File: config.mk
export PLATFORM = ihp-sg13g2
export DESIGN_NAME = io_timer_device
export DESIGN_NICKNAME = d
export VERILOG_FILES = /design/src/rtl/io_timer_device.sv
export SDC_FILE = /design/constraint.sdc
export NUM_CORES = 1
export LEC_CHECK = 0
export BUFFER_PORTS_ARGS = -buffer_cell sg13g2_buf_2
export CORE_ASPECT_RATIO = 1.4
export CORE_UTILIZATION = 64
export DETAILED_ROUTE_END_ITERATION = 16
export GPL_TIMING_DRIVEN = 0
export MAX_ROUTING_LAYER = Metal4
export PLACE_DENSITY_LB_ADDON = 0.12
export SYNTH_ARGS = -nofsm -noshare
export SYNTH_HDL_FRONTEND = slang
export SYNTH_SLANG_ARGS = --single-unit
File: constraint.sdc
create_clock -name clk -period 3.2 [get_ports clk]
set_input_delay 0.16 -clock clk [delete_from_list [all_inputs] [get_ports clk]]
set_output_delay 0.16 -clock clk [all_outputs]
set_load 0.05 [all_outputs]
File: src/rtl/io_timer_device.sv
// io_timer_device: memory-mapped 64-bit cycle counter plus countdown timer with interrupt; optional macro IO_TIMER_AUTO_RELOAD_EN enables CTRL.auto_reload
module io_timer_device #(
  parameter logic [31:0] BASE_ADDRESS = 32'hFFFF0100
) (
  input  logic        clk,
  input  logic        reset,
  input  logic        io_write_en,
  input  logic        io_read_en,
  input  logic [31:0] io_address,
  input  logic [31:0] io_write_data,
  output logic [31:0] io_read_data,
  output logic        timer_interrupt
);
`ifdef IO_TIMER_AUTO_RELOAD_EN
  localparam logic [2:0] CTRL_MASK = 3'b111;
`else
  localparam logic [2:0] CTRL_MASK = 3'b101;
`endif
  logic [63:0] cycle;
  logic [31:0] cycle_hi, load, value, rd;
  logic [2:0]  ctrl, off;
  logic        expired, hit, wr_load, wr_ctrl, wr_status, expire, reload;
  logic        unused_addr_bits;
  assign unused_addr_bits = ^io_address[1:0];
  assign hit       = io_address[31:5] == BASE_ADDRESS[31:5];
  assign off       = io_address[4:2];
  assign wr_load   = io_write_en & hit & (off == 3'd2);
  assign wr_ctrl   = io_write_en & hit & (off == 3'd3);
  assign wr_status = io_write_en & hit & (off == 3'd4) & io_write_data[0];
  // a count of 1 finishes this cycle; a count of 0 with enable set finishes immediately
  assign expire    = ctrl[0] & (value <= 32'd1);
  assign reload    = ctrl[1] & (value == 32'd1);
  assign timer_interrupt = expired & ctrl[2];
  // register read mux; misses and unmapped offsets read as zero
  always_comb
    rd = !hit          ? 32'd0 :
         off == 3'd0   ? cycle[31:0] :
         off == 3'd1   ? cycle_hi :
         off == 3'd2   ? load :
         off == 3'd3   ? {29'd0, ctrl} :
         off == 3'd4   ? {31'd0, expired} :
         off == 3'd5   ? value : 32'd0;
  // counter, countdown and bus writes; later bus writes override the timer's own update
  always_ff @(posedge clk) begin
    if (reset) begin
      cycle        <= '0;
      cycle_hi     <= '0;
      load         <= '0;
      value        <= '0;
      ctrl         <= '0;
      expired      <= 1'b0;
      io_read_data <= '0;
    end else begin
      cycle <= cycle + 64'd1;
      if (io_read_en) io_read_data <= rd;
      if (io_read_en && hit && off == 3'd0) cycle_hi <= cycle[63:32];
      if (ctrl[0]) begin
        value <= value > 32'd1 ? value - 32'd1 : reload ? load : 32'd0;
        if (expire && !reload) ctrl[0] <= 1'b0;
      end
      expired <= expire | (expired & ~wr_status);
      if (wr_load) begin
        load  <= io_write_data;
        value <= io_write_data;
      end
      if (wr_ctrl) begin
        ctrl <= io_write_data[2:0] & CTRL_MASK;
        if (expire) value <= 32'd0;
      end
    end
  end
endmodule
==> results of run 1 <==
## final cells by class
cell class,instances,area (µm²),share of cell area
repair buffers,190,1810,0.0770
clock buffers,49,1500,0.0639
plain buffers,101,891,0.0379
multi-input cells,857,8200,0.349
flip-flops and latches,195,9550,0.406
clock inverters,3,16.3,0.000694
inverters,26,142,0.00601
tie cells,195,1420,0.0601
## where the power goes
| part | switching (µW) | internal, µW | total (µW) |
|---|---|---|---|
| Combinational | 119 | 73.5 | 192 |
| Sequential | 1.92 | 3300 | 3310 |
| Clock | 744 | 1490 | 2230 |
| Total | 865 | 4860 | 5730 |
## worst max-delay path, cell delays in order, from the launching register on
cell,delay [ns]
dfrbpq_1,0.22
nor4_1,0.33
nand4_1,0.19
buf_2,0.13
buf_1,0.16
nor3_2,0.20
a21oi_2,0.13
buf_4,0.11
buf_1,0.20
o21ai_1,0.11
a21oi_1,0.11
## path summary, 6_finish.rpt
| kind | to | slack [ns] | depth (start not counted) |
|---|---|---|---|
| worst max-delay path | value[20]$_SDFF_PP0_ | 1.19 | 10 |
| worst min-delay path | load[0]$_SDFFE_PP0P_ | 0.02 | 3 |
| worst max register to register | value[20]$_SDFF_PP0_ | 1.19 | 10 |
| worst min register to register | load[4]$_SDFFE_PP0P_ | 0.30 | 2 |
## routing by layer
layer,vias up,global-route usage,wire length [µm]
Metal2,4625,0.384,23200
Metal1,4896,-,-
Metal4,0,0.0219,5860
Metal5,-,-,0
Metal3,653,0.193,17600
## metrics by stage
step	instances	hold WS (ns)	utilization	power (µW)	cell area (µm²)
after global placement	1468	0.284	0.727	3480	21100
after floorplan	1374	0.270	-	3420	20200
after global routing	1616	0.00247	0.813	5840	23500
final	1616	0.0175	0.813	5730	23500
after CTS	1615	0.000815	0.813	5720	23500
after detailed placement	1534	0.285	0.744	3500	21500
## repair_timing
item,in CTS,in global routing
setup buffers,0,0
hold buffers,29,0
hold endpoints to repair,51,0
## cell usage in the layout, fill, tap and decap left out, types with 29 or more instances in the layout
| master | n |
|---|---|
| nand4_1 | 30 |
| tiehi | 195 |
| nand2_1 | 215 |
| buf_8 | 36 |
| nand3_1 | 63 |
| o21ai_1 | 31 |
| buf_1 | 143 |
| nand2b_1 | 42 |
| a22oi_1 | 64 |
| nor2_1 | 85 |
| a21oi_1 | 136 |
| buf_2 | 109 |
| dlygate4sd3_1 | 29 |
| inv_1 | 29 |
| xor2_1 | 34 |
| dfrbpq_1 | 195 |
## registers in the layout, indices dropped and copies added (netlist names)
register      count
cycle            64
io_read_data     32
expired           1
load             32
value            32
cycle_hi         32
ctrl              2
## kinds of logic after synthesis
logic type	count (synthesis)
other	1
xor gates and xnor gates	62
AOI/OAI and AO/OA	237
muxes	11
and+or+nand+nor	547
buffers and inverters	127
DFF	195
## cells in the mapped netlist (17+ instances only)
| library cell | instances |
|---|---|
| nand4_1 | 30 |
| nor2_1 | 85 |
| nor3_1 | 21 |
| nand2_1 | 215 |
| buf_1 | 76 |
| nor4_1 | 17 |
| nand3_1 | 63 |
| o21ai_1 | 31 |
| nand2b_1 | 42 |
| a22oi_1 | 64 |
| dfrbpq_1 | 195 |
| inv_1 | 26 |
| xnor2_1 | 28 |
| a21oi_1 | 136 |
| xor2_1 | 34 |
==> metrics.txt, run 1 <==
complex-gate fraction of the synthesized area=0.122; RSZ-0062 raised after global routing=false; area leader, netlist=dfrbpq_1; fmax=497 MHz; first-iteration detailed-routing DRC count=956; drt pass-1 iters=5; initial antenna violation count=0; Placement Rows=53; type of origin of the critical path=flip-flop; crit path DAT=2.25 ns; placer congestion estimate=0.574; violated checks=max-fanout violations; Worst VDD drop=9.80 mV; run status=finished, violations left; Fin Setup TNS=0 ns; HP Class=in2reg; Final Critical Period=2.01 ns; Cell Pwr Density=243 nW/µm²; Mean Syn Cell Area=15.9 µm²; largest family of logic cells by synthesized area=simple AND/OR/NAND/NOR gates; CTS tree=done; Final Slew Violations=0; Slew Limit Headroom=0.819; Reg2Reg Launch Point=value[8]$_SDFF_PP0_; worst skew pair latency=0.37 ns; Routed Antenna Nets=0; H-tree levels=5; largest net degree at the start of global routing=17; CP max FO=8; area growth from synthesis to layout=25.2%; critical path class=reg2reg; Die Area=42800 µm²; Filler cells=1147; vias in the first global route=9782; Period Utilization, post-route=0.629; I/O Pins=101; Chip Width=180 µm; via count=10200; XOR/XNOR share of the synthesized area=0.0479; first-pass GRT wire length=70300 µm; Lkg Pwr=0.483 µW; synth unique cells=37; final worst slack=1.19 ns; crit path from=value[8]$_SDFF_PP0_; CTS Buf Count=49; ranking of synthesized cells by area=dfrbpq_1 51%, nand2_1 8.3%, a21oi_1 6.6%; Synth Cell Area=18800 µm²; routed len/inst=28.9 µm; post_cts resized=0; Critical Path RT=3.44 ns; clk buf depth=3; drt drc=0; n_taps=0; Total GRT Usage=0.199; Core Region=28900 µm²; # setup viols final=0; Worst Setup End Kind=flip-flop; root buffer cell=buf_8; port buffer count=94; max-fanout violation count=1; Sink Count=195; post-synthesis simple-gate area fraction=0.255; sequential share of the synthesized area=0.508; post-DP HPWL=36600 µm; share of the synthesized area in the top cell type=0.508; mux cell area share after synthesis=0.0117; share of cells above drive strength 1=0.116; total congestion overflow=0; Vias/cell=6.30; Final Skew=0.00492 ns; top_reg_cell synth=dfrbpq_1; Initial Util=0.649; Clk pin slew, worst setup/hold paths=0.03 ns; synth warn=1; Syn Inst Count=1180; Synth Register Bits=195; Ant. Diodes=0; final wirelength=46700 µm; final hold violation count=0; worst slew pin tran=0.454 ns; post-place setup slack=1.07 ns; Final #Nets=1683; die height=238 µm; max_cap viols=0; hold_sp=io_write_data[0]
(Power assumes the default switching activity.)
==> inputs of run 2 (changes only) <==
--- a/config.mk
+++ b/config.mk
@@ -7,7 +7,7 @@
 export LEC_CHECK = 0
 export BUFFER_PORTS_ARGS = -buffer_cell sg13g2_buf_2
 export CORE_ASPECT_RATIO = 1.4
-export CORE_UTILIZATION = 64
+export CORE_UTILIZATION = 54
 export DETAILED_ROUTE_END_ITERATION = 16
 export GPL_TIMING_DRIVEN = 0
 export MAX_ROUTING_LAYER = Metal4
==> constraint.sdc (replaced) <==
create_clock -name clk -period 1.75 [get_ports clk]
set_input_delay 0.0875 -clock clk [delete_from_list [all_inputs] [get_ports clk]]
set_output_delay 0.0875 -clock clk [all_outputs]
set_load 0.05 [all_outputs]
==> metrics.txt, run 2 (synthesis results as in run 1) <==
Routed Antenna Nets=0 (unchanged); Initial Util=0.546 (was 0.649); final worst slack=0.0679 ns (was 1.19 ns); first-pass GRT wire length=70000 µm (was 70300 µm); max-fanout violation count=1 (unchanged); run status=finished, violations left (unchanged); reg2reg setup slack=0.09 ns (was 1.19 ns); Slew Limit Headroom=0.850 (was 0.819); type of origin of the critical path=primary input (was flip-flop); Worst Hold Margin=0.0399 ns (was 0.0175 ns); capturing point of the worst reg2reg path=cycle[57]$_SDFF_PP0_ (was value[20]$_SDFF_PP0_); die height=256 µm (was 238 µm); port buffer count=94 (unchanged); Sink Count=195 (unchanged); H-tree levels=5 (unchanged); n_taps=0 (unchanged); Core Region=34400 µm² (was 28900 µm²); CTS Buf Count=49 (unchanged); post-place setup slack=-0.261 ns (was 1.07 ns); share of cells above drive strength 1=0.126 (was 0.116); first-iteration detailed-routing DRC count=764 (was 956); Final Skew=0.0123 ns (was 0.00492 ns); I/O Pins=101 (unchanged); # setup viols final=0 (unchanged); max FFs per register=64 (unchanged); Final Slew Violations=0 (unchanged); largest net degree at the start of global routing=17 (unchanged); Vias/cell=6.12 (was 6.30); Hold Crit Depth=3 (unchanged); critical path class=in2reg (was reg2reg); violated checks=max-fanout violations (unchanged); Placement Rows=58 (was 53); via count=9975 (was 10200); worst skew pair latency=0.38 ns (was 0.37 ns); Cell Pwr Density=442 nW/µm² (was 243 nW/µm²); Reg2Reg Launch Point=cycle[20]$_SDFF_PP0_ (was value[8]$_SDFF_PP0_); root buffer cell=buf_8 (unchanged); most frequent cells in the layout=215 x nand2_1, 195 x dfrbpq_1, 195 x tiehi, 144 x buf_1, 136 x a21oi_1 (was 215 x nand2_1, 195 x dfrbpq_1, 195 x tiehi, 143 x buf_1, 136 x a21oi_1); Clk pin slew, worst setup/hold paths=0.03 ns (about the same); Final #Nets=1696 (was 1683); Worst VDD drop=16.8 mV (was 9.80 mV); Final Critical Period=1.68 ns; flip-flop and latch area=9550 µm² (unchanged); RSZ-0062 raised after global routing=false (unchanged); Worst Setup End Kind=flip-flop (unchanged); drt pass-1 iters=4 (was 5); Lkg Pwr=0.791 µW (was 0.483 µW); total congestion overflow=0 (unchanged); initial antenna violation count=0 (unchanged); Worst Hold End=load[31]$_SDFFE_PP0P_ (was load[0]$_SDFFE_PP0P_); Ant. Diodes=0 (unchanged); R2R depth=9 (was 10); routed len/inst=29.0 µm (was 28.9 µm); area occupied by multi-input gates=8270 µm² (was 8200 µm²); crit path DAT=1.92 ns (was 2.25 ns); Critical Path RT=1.99 ns (was 3.44 ns); max_cap viols=0 (unchanged); drt drc=0 (unchanged); CP max FO=8 (unchanged); hold_sp=reset (was io_write_data[0]); CTS tree=done (unchanged); Fin Setup TNS=0 ns (unchanged); worst slew pin tran=0.376 ns (was 0.454 ns); most flop-heavy register=cycle (unchanged); post-DP HPWL=37500 µm (was 36600 µm); HP Class=in2reg (unchanged); Chip Width=193 µm (was 180 µm); final wirelength=47300 µm (was 46700 µm); clk buf depth=3 (unchanged); Die Area=49300 µm² (was 42800 µm²); placer congestion estimate=0.565 (was 0.574); Filler cells=1692 (was 1147); vias in the first global route=9538 (was 9782); Total GRT Usage=0.176 (was 0.199); fmax=595 MHz; leading cell type in the layout, fill and taps excluded=nand2_1 (unchanged); area growth from synthesis to layout=26.5% (was 25.2%); Period Utilization, post-route=0.961; final hold violation count=0 (unchanged)
==> run 2: cell count changes in the layout (fill, tap and decap cells not counted), sizes merged <==
cell,change
dlygate4sd3,+3
buf,+10
==> run 2: where the power goes <==
group	switching, µW	total (µW)	internal (µW)
sequential	3.15	6040	6040
clock	1400	4120	2720
combinational	216	355	138
==> run 2: timing repair <==
action / CTS / global route
cloned: 0 / 0
endpoints found under the hold margin: 65 / 0
hold buffers: 32 / 0
resized for setup: 7 / 12
pin swaps: 6 / 8
setup buffers: 3 / 7
endpoints found under the setup margin: 39 / 40
==> run 2: how the worst max path moves through the flow <==
stage / start / to / slack, ns / cells after the start
detailed placement: io_address[4] / load[18]$_SDFFE_PP0P_ / -0.26 / 12
finish: io_address[4] / load[18]$_SDFFE_PP0P_ / 0.07 / 12
CTS: cycle[8]$_SDFF_PP0_ / cycle[57]$_SDFF_PP0_ / 0.02 / 9
floorplan: cycle[0]$_SDFF_PP0_ / cycle[23]$_SDFF_PP0_ / 0.31 / 9
global placement: cycle[42]$_SDFF_PP0_ / cycle[63]$_SDFF_PP0_ / -0.15 / 8
global route: cycle[8]$_SDFF_PP0_ / cycle[63]$_SDFF_PP0_ / 0.003 / 9
==> run 2: per-stage QoR <==
step                       util  power [µW]  instances  instance area, µm²
final                     0.691       10500       1629               23800
after global routing      0.691       10700       1629               23800
after CTS                 0.687       10500       1622               23700
after detailed placement  0.626        6400       1535               21500
after global placement    0.612        6360       1468               21100
after floorplan               -        6250       1374               20200
==> run 2: final cells by class <==
class,count,area share
tie cells,195,0.0595
plain buffers,101,0.0375
flip-flops and latches,195,0.402
multi-input cells,857,0.348
clock inverters,3,0.000687
repair buffers,203,0.0832
clock buffers,49,0.0633
inverters,26,0.00595
==> run 2: layer usage <==
metal / vias up / track usage / part of all wire / wire, µm
Metal1: 4934 / - / - / -
Metal2: 4553 / 0.347 / 0.53 / 25000
Metal3: 488 / 0.171 / 0.38 / 17900
Metal4: 0 / 0.0117 / 0.092 / 4340
Metal5: - / - / 0 / 0
==> run 2: critical path: stages <==
cell	delay, ns
buf_2	0.07
buf_1	0.14
nor2b_1	0.13
and2_1	0.19
and4_1	0.18
buf_1	0.12
buf_2	0.13
buf_1	0.23
buf_4	0.18
buf_1	0.21
nand2_1	0.15
a21oi_1	0.10
==> inputs of run 3 (changes only) <==
--- a/config.mk
+++ b/config.mk
@@ -7,7 +7,7 @@
 export LEC_CHECK = 0
 export BUFFER_PORTS_ARGS = -buffer_cell sg13g2_buf_2
 export CORE_ASPECT_RATIO = 1.4
-export CORE_UTILIZATION = 54
+export CORE_UTILIZATION = 64
 export DETAILED_ROUTE_END_ITERATION = 16
 export GPL_TIMING_DRIVEN = 0
 export MAX_ROUTING_LAYER = Metal4
==> constraint.sdc (replaced) <==
create_clock -name clk -period 2.05 [get_ports clk]
set_input_delay 0.1025 -clock clk [delete_from_list [all_inputs] [get_ports clk]]
set_output_delay 0.1025 -clock clk [all_outputs]
set_load 0.05 [all_outputs]
==> metrics.txt, run 3 (synthesis results as in run 1) <==
Comb pwr share=0.034 (about the same); Clk pin slew, worst setup/hold paths=0.03 ns (about the same); initial antenna violation count=0 (unchanged); Die Area=42800 µm² (was 49300 µm²); sequential fraction of design power=0.576 (was 0.575); Worst Setup End Kind=flip-flop (unchanged); max_cap viols=0 (unchanged); Sw Share=0.152 (was 0.154); Final Slew Violations=0 (unchanged); H-tree levels=5 (unchanged); routed len/inst=29.1 µm (was 29.0 µm); Final #Nets=1688 (was 1696); placed instance area=21500 µm² (about the same); clk buf depth=3 (unchanged); Period Utilization, post-route=0.928; Chip Width=180 µm (was 193 µm); Initial Util=0.649 (was 0.546); most flop-heavy register=cycle (unchanged); worst skew pair latency=0.37 ns (was 0.38 ns); Final Critical Period=1.90 ns; Worst Hold Margin=0.0486 ns (was 0.0399 ns); placer congestion estimate=0.574 (was 0.565); final wirelength=47200 µm (was 47300 µm); Slew Limit Headroom=0.855 (was 0.850); Hold Crit Depth=4 (was 3); drt pass-1 iters=5 (was 4); power share of the clock group=0.390 (was 0.392); # setup viols final=0 (unchanged); critical path class=reg2reg (was in2reg); Routed Antenna Nets=0 (unchanged); RSZ-0062 raised after global routing=false (unchanged); worst slew pin tran=0.363 ns (was 0.376 ns); share of cells above drive strength 1=0.118 (was 0.126); Cell Pwr Density=379 nW/µm² (was 442 nW/µm²); type of origin of the critical path=flip-flop (was primary input); violated checks=max-fanout violations (unchanged); switching power=1360 µW (was 1620 µW); port buffer count=94 (unchanged); n_taps=0 (unchanged); R2R depth=11 (was 9); max-fanout violation count=1 (unchanged); Final Skew=0.00489 ns (was 0.0123 ns); final hold violation count=0 (unchanged); CTS Buf Count=49 (unchanged); Core Region=28900 µm² (was 34400 µm²); max FFs per register=64 (unchanged); Vias/cell=6.28 (was 6.12); largest net degree at the start of global routing=17 (unchanged); vias in the first global route=9808 (was 9538); I/O Pins=101 (unchanged); HP Class=in2reg (unchanged); total congestion overflow=0 (unchanged); crit path DAT=2.14 ns (was 1.92 ns); Critical Path RT=2.29 ns (was 1.99 ns); run status=finished, violations left (unchanged); leading cell type in the layout, fill and taps excluded=nand2_1 (unchanged); area growth from synthesis to layout=25.7% (was 26.5%); first-iteration detailed-routing DRC count=992 (was 764); Ant. Diodes=0 (unchanged); Filler cells=1132 (was 1692); via count=10200 (was 9975); Fin Setup TNS=0 ns (unchanged); fmax=526 MHz; Worst VDD drop=9.65 mV (was 16.8 mV); Placement Rows=53 (was 58); first-pass GRT wire length=70500 µm (was 70000 µm); drt drc=0 (unchanged); internal power=7590 µW (was 8900 µW); Sink Count=195 (unchanged); final core utilization=0.816 (was 0.691); CTS tree=done (unchanged); CP max FO=8 (unchanged); non-filler cells, final=1621 (was 1629); die height=238 µm (was 256 µm); most frequent cells in the layout=215 x nand2_1, 195 x dfrbpq_1, 195 x tiehi, 144 x buf_1, 136 x a21oi_1 (unchanged); Placed Cells=1534 (was 1535); Lkg Pwr=0.481 µW (was 0.791 µW); root buffer cell=buf_8 (unchanged); post-DP HPWL=36600 µm (was 37500 µm); Total GRT Usage=0.199 (was 0.176); post-route cell area=23600 µm² (was 23800 µm²)
-- run 3: changes by cell type in the layout (fill, tap and decap cells not counted), sizes merged --
| cell | delta |
|---|---|
| buf | -8 |
-- run 3: final timing paths --
kind	start	to	slack, ns
setup / recovery	value[16]$_SDFF_PP0_	value[20]$_SDFF_PP0_	0.15
setup reg to reg	value[16]$_SDFF_PP0_	value[20]$_SDFF_PP0_	0.15
hold / removal	io_address[4]	expired$_SDFF_PP0_	0.05
hold reg to reg	load[4]$_SDFFE_PP0P_	load[4]$_SDFFE_PP0P_	0.30
-- run 3: critical path: stages (launching register included) --
cell,delay [ns]
dfrbpq_1,0.17
buf_2,0.10
nor4_1,0.21
nand4_1,0.16
buf_2,0.12
buf_1,0.16
nor3_2,0.20
a21oi_2,0.12
buf_4,0.10
buf_1,0.19
o21ai_1,0.11
a21oi_1,0.11
-- run 3: timing repair --
action	CTS	global route
setup endpoints to repair	0	9
hold endpoints to repair	64	0
hold buffers	32	0
setup buffers	0	2
resized for setup	0	3
-- run 3: cell type report --
class | count | area [µm²] | area share
multi-input combinational | 857 | 8230 | 0.348
clock buffer | 49 | 1500 | 0.0636
inverter | 26 | 142 | 0.00599
sequential | 195 | 9550 | 0.404
timing repair buffer | 195 | 1880 | 0.0797
clock inverter | 3 | 16.3 | 0.000691
buffer | 101 | 891 | 0.0377
tie | 195 | 1420 | 0.0599
-- run 3: metrics by stage --
stage / power (µW) / setup slack (ns)
2_1_floorplan: 5340 / 0.609
3_3_place_gp: 5430 / 0.250
3_5_place_dp: 5460 / -0.0208
4_1_cts: 8920 / 0.0455
5_1_grt: 9120 / 0.00669
6_report: 8950 / 0.147
-- run 3: metal layers --
metal,vias to the layer above,global-route usage,wire length (µm)
Metal1,4904,-,-
Metal4,0,0.0227,5860
Metal5,-,-,0
Metal2,4610,0.384,23500
Metal3,662,0.193,17800
-- run 3: power by group through the flow --
stage / Clock [µW] / Sequential, µW / Combinational, µW
floorplan: 0 / 5200 / 131
global placement: 0 / 5210 / 224
detailed placement: 0 / 5210 / 251
CTS: 3480 / 5160 / 291
global route: 3640 / 5160 / 330
finish: 3490 / 5160 / 305
